### src/rtl/regfile_bram.sv
// Dual-read, byte-or-pair-write register file held in block RAM pair-words.
// Write-first forwarding through a one-entry bypass; a clear sequencer zeroes the RAM after reset.
module regfile_bram #(
  parameter int NREGS          = 32,
  parameter int WIDTH          = 8,
  parameter int CLEAR_ON_RESET = 1
) (
  input  logic                       clk,
  input  logic                       reset,
  input  logic [$clog2(NREGS)-1:0]   a,
  input  logic [$clog2(NREGS)-1:0]   b,
  output logic [2*WIDTH-1:0]         Ra,
  output logic [WIDTH-1:0]           Rb,
  input  logic                       write,
  input  logic                       write_word,
  input  logic [$clog2(NREGS)-1:0]   d,
  input  logic [2*WIDTH-1:0]         Rd,
  output logic                       ready,
  output logic                       err
);

  localparam int AW     = $clog2(NREGS);
  localparam int NWORDS = NREGS / 2;
  localparam int WW     = AW - 1;

  typedef enum logic [1:0] {ST_RESET, ST_CLEAR, ST_RUN} state_t;

  state_t              state;
  logic [WW-1:0]       cnt;

  logic [2*WIDTH-1:0]  mem_a [NWORDS];
  logic [2*WIDTH-1:0]  mem_b [NWORDS];
  logic [2*WIDTH-1:0]  ram_a_q, ram_b_q;

  logic                we, we_lo, we_hi, misaligned;
  logic [WW-1:0]       wr_word;
  logic [2*WIDTH-1:0]  wr_data;

  logic                bp_valid, bp_lo, bp_hi;
  logic [WW-1:0]       bp_word;
  logic [2*WIDTH-1:0]  bp_data;

  logic [WW-1:0]       a_word_q, b_word_q;
  logic                a_odd_q, b_odd_q;
  logic [WIDTH-1:0]    a_lo, a_hi, b_lo, b_hi;

  // Write port arbitration: the clear sequencer owns the RAM until RUN.
  // NOTE: every signal gets a default first so no path leaves it unassigned (no latch).
  always_comb begin
    we         = 1'b0;
    we_lo      = 1'b0;
    we_hi      = 1'b0;
    misaligned = 1'b0;
    wr_word    = '0;
    wr_data    = '0;
    if (reset) begin
      if (state == ST_CLEAR) begin
        we      = 1'b1;
        we_lo   = 1'b1;
        we_hi   = 1'b1;
        wr_word = cnt;
      end else if (state == ST_RUN && write) begin
        we         = 1'b1;
        wr_word    = d[AW-1:1];
        we_lo      = !d[0];
        we_hi      = d[0] || write_word;
        misaligned = write_word && d[0];
        wr_data    = {(write_word && !d[0]) ? Rd[2*WIDTH-1:WIDTH] : Rd[WIDTH-1:0],
                      Rd[WIDTH-1:0]};
      end
    end
  end

  // NOTE: block RAM contents cannot be reset; zeroing is done by the clear sequencer instead.
  always_ff @(posedge clk) begin
    if (we_lo) begin
      mem_a[wr_word][WIDTH-1:0] <= wr_data[WIDTH-1:0];
      mem_b[wr_word][WIDTH-1:0] <= wr_data[WIDTH-1:0];
    end
    if (we_hi) begin
      mem_a[wr_word][2*WIDTH-1:WIDTH] <= wr_data[2*WIDTH-1:WIDTH];
      mem_b[wr_word][2*WIDTH-1:WIDTH] <= wr_data[2*WIDTH-1:WIDTH];
    end
    ram_a_q  <= mem_a[a[AW-1:1]];
    ram_b_q  <= mem_b[b[AW-1:1]];
    a_word_q <= a[AW-1:1];
    a_odd_q  <= a[0];
    b_word_q <= b[AW-1:1];
    b_odd_q  <= b[0];
  end

  // NOTE: sequential state uses non-blocking assignments so all registers update together.
  always_ff @(posedge clk) begin
    if (!reset) begin
      state    <= ST_RESET;
      cnt      <= '0;
      ready    <= 1'b0;
      err      <= 1'b0;
      bp_valid <= 1'b0;
      bp_lo    <= 1'b0;
      bp_hi    <= 1'b0;
      bp_word  <= '0;
      bp_data  <= '0;
    end else begin
      err      <= misaligned;
      // Clear writes also pass through the bypass so a read on the last clear edge sees zero.
      bp_valid <= we;
      if (we) begin
        bp_lo   <= we_lo;
        bp_hi   <= we_hi;
        bp_word <= wr_word;
        bp_data <= wr_data;
      end
      case (state)
        ST_RESET: begin
          cnt <= '0;
          if (CLEAR_ON_RESET != 0) begin
            state <= ST_CLEAR;
          end else begin
            state <= ST_RUN;
            ready <= 1'b1;
          end
        end
        ST_CLEAR: begin
          cnt <= cnt + 1'b1;
          if (cnt == WW'(NWORDS - 1)) begin
            state <= ST_RUN;
            ready <= 1'b1;
          end
        end
        ST_RUN:  ;
        default: state <= ST_RESET;
      endcase
    end
  end

  assign a_lo = (bp_valid && bp_lo && bp_word == a_word_q) ? bp_data[WIDTH-1:0]       : ram_a_q[WIDTH-1:0];
  assign a_hi = (bp_valid && bp_hi && bp_word == a_word_q) ? bp_data[2*WIDTH-1:WIDTH] : ram_a_q[2*WIDTH-1:WIDTH];
  assign b_lo = (bp_valid && bp_lo && bp_word == b_word_q) ? bp_data[WIDTH-1:0]       : ram_b_q[WIDTH-1:0];
  assign b_hi = (bp_valid && bp_hi && bp_word == b_word_q) ? bp_data[2*WIDTH-1:WIDTH] : ram_b_q[2*WIDTH-1:WIDTH];

  always_comb begin
    Ra = '0;
    Rb = '0;
    if (state == ST_RUN) begin
      Ra = a_odd_q ? {{WIDTH{1'b0}}, a_hi} : {a_hi, a_lo};
      Rb = b_odd_q ? b_hi : b_lo;
    end
  end

endmodule

### config.mk
export PLATFORM = ihp-sg13g2
export DESIGN_NAME = regfile_bram
export DESIGN_NICKNAME = d
export VERILOG_FILES = /design/src/rtl/regfile_bram.sv
export SDC_FILE = /design/constraint.sdc
export NUM_CORES = 1
export LEC_CHECK = 0
export ABC_AREA = 1
export BUFFER_PORTS_ARGS = -buffer_cell sg13g2_buf_2
export CAP_MARGIN = 20
export CORE_MARGIN = 17
export CORE_UTILIZATION = 63
export CTS_CLUSTER_DIAMETER = 50
export CTS_CLUSTER_SIZE = 5
export DETAILED_ROUTE_END_ITERATION = 10
export PLACE_DENSITY = 0.9
export SLEW_MARGIN = 40
export SYNTH_ARGS = -nofsm -noshare
export SYNTH_HDL_FRONTEND = slang
export SYNTH_SLANG_ARGS = --single-unit
### constraint.sdc
create_clock -name clk -period 1.8 [get_ports clk]
set_clock_uncertainty 0.05 [all_clocks]
set_input_delay 0.09 -clock clk [delete_from_list [all_inputs] [get_ports clk]]
set_output_delay 0.09 -clock clk [all_outputs]
set_load 0.1 [all_outputs]
==> results.md <==
Run status:
- The run finished, with violations left.
- The checks that failed: fanout limit, setup timing.

Worst setup path:
- STA classifies the critical path endpoint as a flip-flop.
- The highest fanout seen on the critical path is 6.
- The startpoint kind of the worst setup timing path is a flip-flop.
- Walking the worst path, the cells encountered are nand2_2 -> nor2_2 -> buf_8 -> buf_1 -> a22oi_1 -> nand2_2 -> buf_1 -> nor2_2 -> buf_8 -> buf_2 -> nand3_1 -> nand2_1.
- In this design, the stage delay of the slowest critical-path cell is 0.29 ns.
- The critical setup path kind is reg -> reg.
- The worst endpoint required time is 2.02 ns.
- Among all stages on the critical path, the largest delay is contributed by sg13g2_a22oi_1.
- The worst endpoint data arrival time is 2.26 ns.
- The critical path's top delay family is simple AND/OR/NAND/NOR gates.
- The buffers plus inverters on the worst setup path is 5.

Synthesis:
- The synthesized design contains 329 register bits.
- In this run the cell area of the synthesized design comes to 38600 sq um.
- Synthesis produced 2659 cells.
- The count of cell types in the netlist is 29.
- Among all flip-flop cells after synthesis, the most frequent one is sg13g2_dfrbpq_1.
- The number of synthesis warnings is 1.
- The average cell area after synthesis is 14.52 sq um.
- The area fraction of the dominant cell type after synthesis is 41.75%.
- After synthesis, the cell types taking the most area are sg13g2_dfrbpq_1 42%, sg13g2_nand2_2 14%, sg13g2_nand3_1 11%, sg13g2_a21oi_1 6.0%, sg13g2_nand2_1 5.8%.
- Counting instances in the post-synthesis netlist gives the leading cell types as 490 x sg13g2_nand2_2, 489 x sg13g2_nand3_1, 329 x sg13g2_dfrbpq_1, 311 x sg13g2_nand2_1, 254 x sg13g2_a21oi_1.
- The fraction of the yosys area taken by sequential cells is 41.75%.
- Yosys instantiated no cell more often than sg13g2_nand2_2.
- sg13g2_dfrbpq_1 takes more of the synthesized area than any other cell.

Placement:
- The final weighted congestion of routability-driven global placement is 0.5925.
- The detailed placer's ending HPWL is 72540 um.
- The standard cell area after detailed placement is 40890 sq um.
- The number of port buffers is 60.
- The number of placed cells counting well taps is 3149.

Layout:
- Summing all non-filler instances in the final layout gives an area of 47490 sq um.
- The fraction of layout instances using a drive strength above 1 is 27.02%.
- The non-filler instance count after layout is 3350.
- The total number of nets in the final design is 3369.
- For this run, the share of the core covered by cells in the final layout is 79.41%.
- The area added between synthesis and finish is 23.03%.

Drt:
- In this run the remaining antenna-violating nets after routing total 0.
- The highest routed metal layer is Metal5.
- The number of DRC violations after detailed-routing iteration 0 is 5067.
- The routed wire length is 150800 um.
- The Metal3 routed wirelength is 49640 um.
- The post-detailed-route DRC marker count is 0.
- Dividing the detail-routed wire length by the instance count gives 45.01 um.
- The first detailed-routing pass took 7 iterations.
- After detailed routing, the wire length on Metal2 is 52300 um.
- The amount of wire on Metal4 after detailed routing is 43490 um.
- In the routed layout, each cell is associated on average with a via count of 8.195.
- The vias after detailed routing is 27450.

GRT:
- The final global-route overflow total is 0.
- The initial antenna violation count is 0.
- The maximum number of pins on one net before global-route repair is 17.
- The via count of the first global-routing pass is 23280.
- The global routing usage summed across all routing layers is 20.87%.
- The first-pass GRT wire length is 188400 um.

Job:
- The tool flagged a number of max-cap violations equal to 0.

Clock tree:
- The clock edge transition at the registers on the reported setup and hold paths is 0.02 ns.
- Buffers inserted during clock tree synthesis total 84.
- The root buffer selected by CTS is sg13g2_buf_8.
- The CTS sink count is 329.
- The deepest clock path buffer count is 3.
- The source-to-sink clock delay at the later pin of the worst-skew pair is 0.42 ns.
- The deepest level of the CTS H-tree is 4.
- The clock tree from TritonCTS is built.

Die:
- The placeable core region is 59800 sq um.
- The die width is 281.5 um.
- The number of placed I/O pins is 61.
- For this configuration, the core starts out at a cell density of 64.55%.
- Row generation in the floorplan step produced 64 rows.
- The die is 281.5 um tall.
- The inserted tap cell count is 0.
- The floorplan die area is 79260 sq um.

Timing:
- The setup total negative slack is -19.99 ns.
- After layout, the worst path uses 113.2% of the clock period.
- Setup violations remaining at the end of the flow were counted as 274.
- The number of hold violations in the final report was 0.
- Setup repair after global routing could not meet its margin everywhere.
- The max-fanout violation count is 1.
- The post-layout minimum cycle time is 2.038 ns.
- Across all setup checks in the final design, the least slack found is -0.2381 ns.
- The number of slew-limit violations in the final report was 0.
- For this run, the top clock speed supported by timing is 490.7 MHz.
- Measured against its own limit, the worst slew margin works out to 83.77%.
- At the pin with the least slew margin, the transition time is 0.4071 ns.

Power:
- The leakage power is 1.334 uW.
- The power per unit of standard cell area is 477.4 nW/um^2.
- The peak supply drop is 0.01394 V.

Min path:
- The min-delay analysis places its worst path in the category in -> reg.
registers in the layout, summed over array words and instances, names as in the netlist:
| name | count |
|---|---|
| bp_data | 16 |
| mem_a | 120 |
| b_odd_q | 1 |
| b_word_q | 4 |
| err | 1 |
| bp_lo | 1 |
| a_odd_q | 1 |
| ram_b_q | 16 |
| bp_valid | 1 |
| bp_word | 4 |
| state | 2 |
| a_word_q | 4 |
| ready | 1 |
| ram_a_q | 16 |
| mem_b | 136 |
| cnt | 4 |
| bp_hi | 1 |
cell usage in the layout, fill, tap and decap left out, types with 2 or more instances in the layout:
master                  n
sg13g2_nand2_2        508
sg13g2_nand3_1        489
sg13g2_tiehi          329
sg13g2_dfrbpq_1       322
sg13g2_nand2_1        293
sg13g2_buf_1          253
sg13g2_a21oi_1        237
sg13g2_o21ai_1        209
sg13g2_inv_1          162
sg13g2_buf_2          128
sg13g2_buf_16          97
sg13g2_buf_8           75
sg13g2_nand2b_1        33
sg13g2_buf_4           32
sg13g2_nor2_1          31
sg13g2_dlygate4sd3_1   26
sg13g2_nor2_2          20
sg13g2_a22oi_1         19
sg13g2_a21oi_2         17
sg13g2_and2_1          14
sg13g2_and3_1           8
sg13g2_inv_2            7
sg13g2_inv_4            7
sg13g2_dfrbpq_2         7
sg13g2_xnor2_1          6
sg13g2_nor2b_1          5
sg13g2_nand2b_2         4
sg13g2_a21o_1           3
sg13g2_xor2_1           2
kinds of logic after synthesis:
logic type	Yosys count	share of synthesized area, %
flip-flops	329	41.75
AO/OA/AOI/OAI	486	11.55
buffers and inverters	426	12.41
other	1	0.01880
XOR/XNOR	8	0.3008
AND/OR/NAND/NOR	1409	33.96
layer usage:
metal | global-route usage (%) | up-vias
Metal4 | 11.02 | 917
Metal5 | 0.6434 | -
Metal1 | - | 10020
Metal2 | 48.81 | 11880
Metal3 | 26.64 | 4632
layout make-up:
cell class / count / area (sq um)
clock inverters: 4 / 25.40
tie cells: 329 / 2388
diodes: 1 / 5.443
inverters: 173 / 1002
fillers: 1601 / 12310
flip-flops and latches: 329 / 16130
clock buffers: 97 / 4378
multi-input cells: 1903 / 17890
repair buffers: 514 / 5677
where the power goes:
| part | switching [uW] | internal (uW) |
|---|---|---|
| logic | 1010 | 366 |
| registers | 62.4 | 10000 |
| clock network | 3420 | 7770 |
| total | 4490 | 18200 |
worst register-to-register path: cells and delay by family (launching register included):
family,cells,stage delay [ns]
and+or+nand+nor,6,0.74
buffers and inverters,5,0.61
AOI/OAI and AO/OA,1,0.29
DFF,1,0.23
what timing repair did:
| item | CTS | global route |
|---|---|---|
| cloned | 0 | 0 |
| setup endpoints to repair | 285 | 288 |
| hold endpoints to repair | 42 | 1 |
| setup buffers | 40 | 35 |
| resized for setup | 66 | 105 |
| pin swaps | 24 | 39 |
| hold buffers | 25 | 1 |
stage by stage:
| stage | total power, uW | setup WS (ns) | hold WS [ns] |
|---|---|---|---|
| finish | 22670 | -0.2381 | 0.1137 |
| global route | 22760 | -0.2180 | 0.05233 |
| CTS | 21910 | 0.001496 | 0.004021 |
| detailed placement | 11130 | -0.1499 | 0.1350 |
| global placement | 11090 | -0.08757 | 0.1327 |
| floorplan | 10820 | 0.1955 | 0.07223 |
path summary, 6_finish.rpt:
path                  from       endpoint  slack (ns)  depth (start not counted)
max               state[1]   mem_b[0][14]       -0.24                         12
min reg2reg  mem_b[10][14]  mem_b[10][14]        0.23                          2
min                   d[4]     bp_word[3]        0.11                          5
max reg2reg       state[1]   mem_b[0][14]       -0.24                         12
No activity file was read; power rests on OpenSTA's default activity.
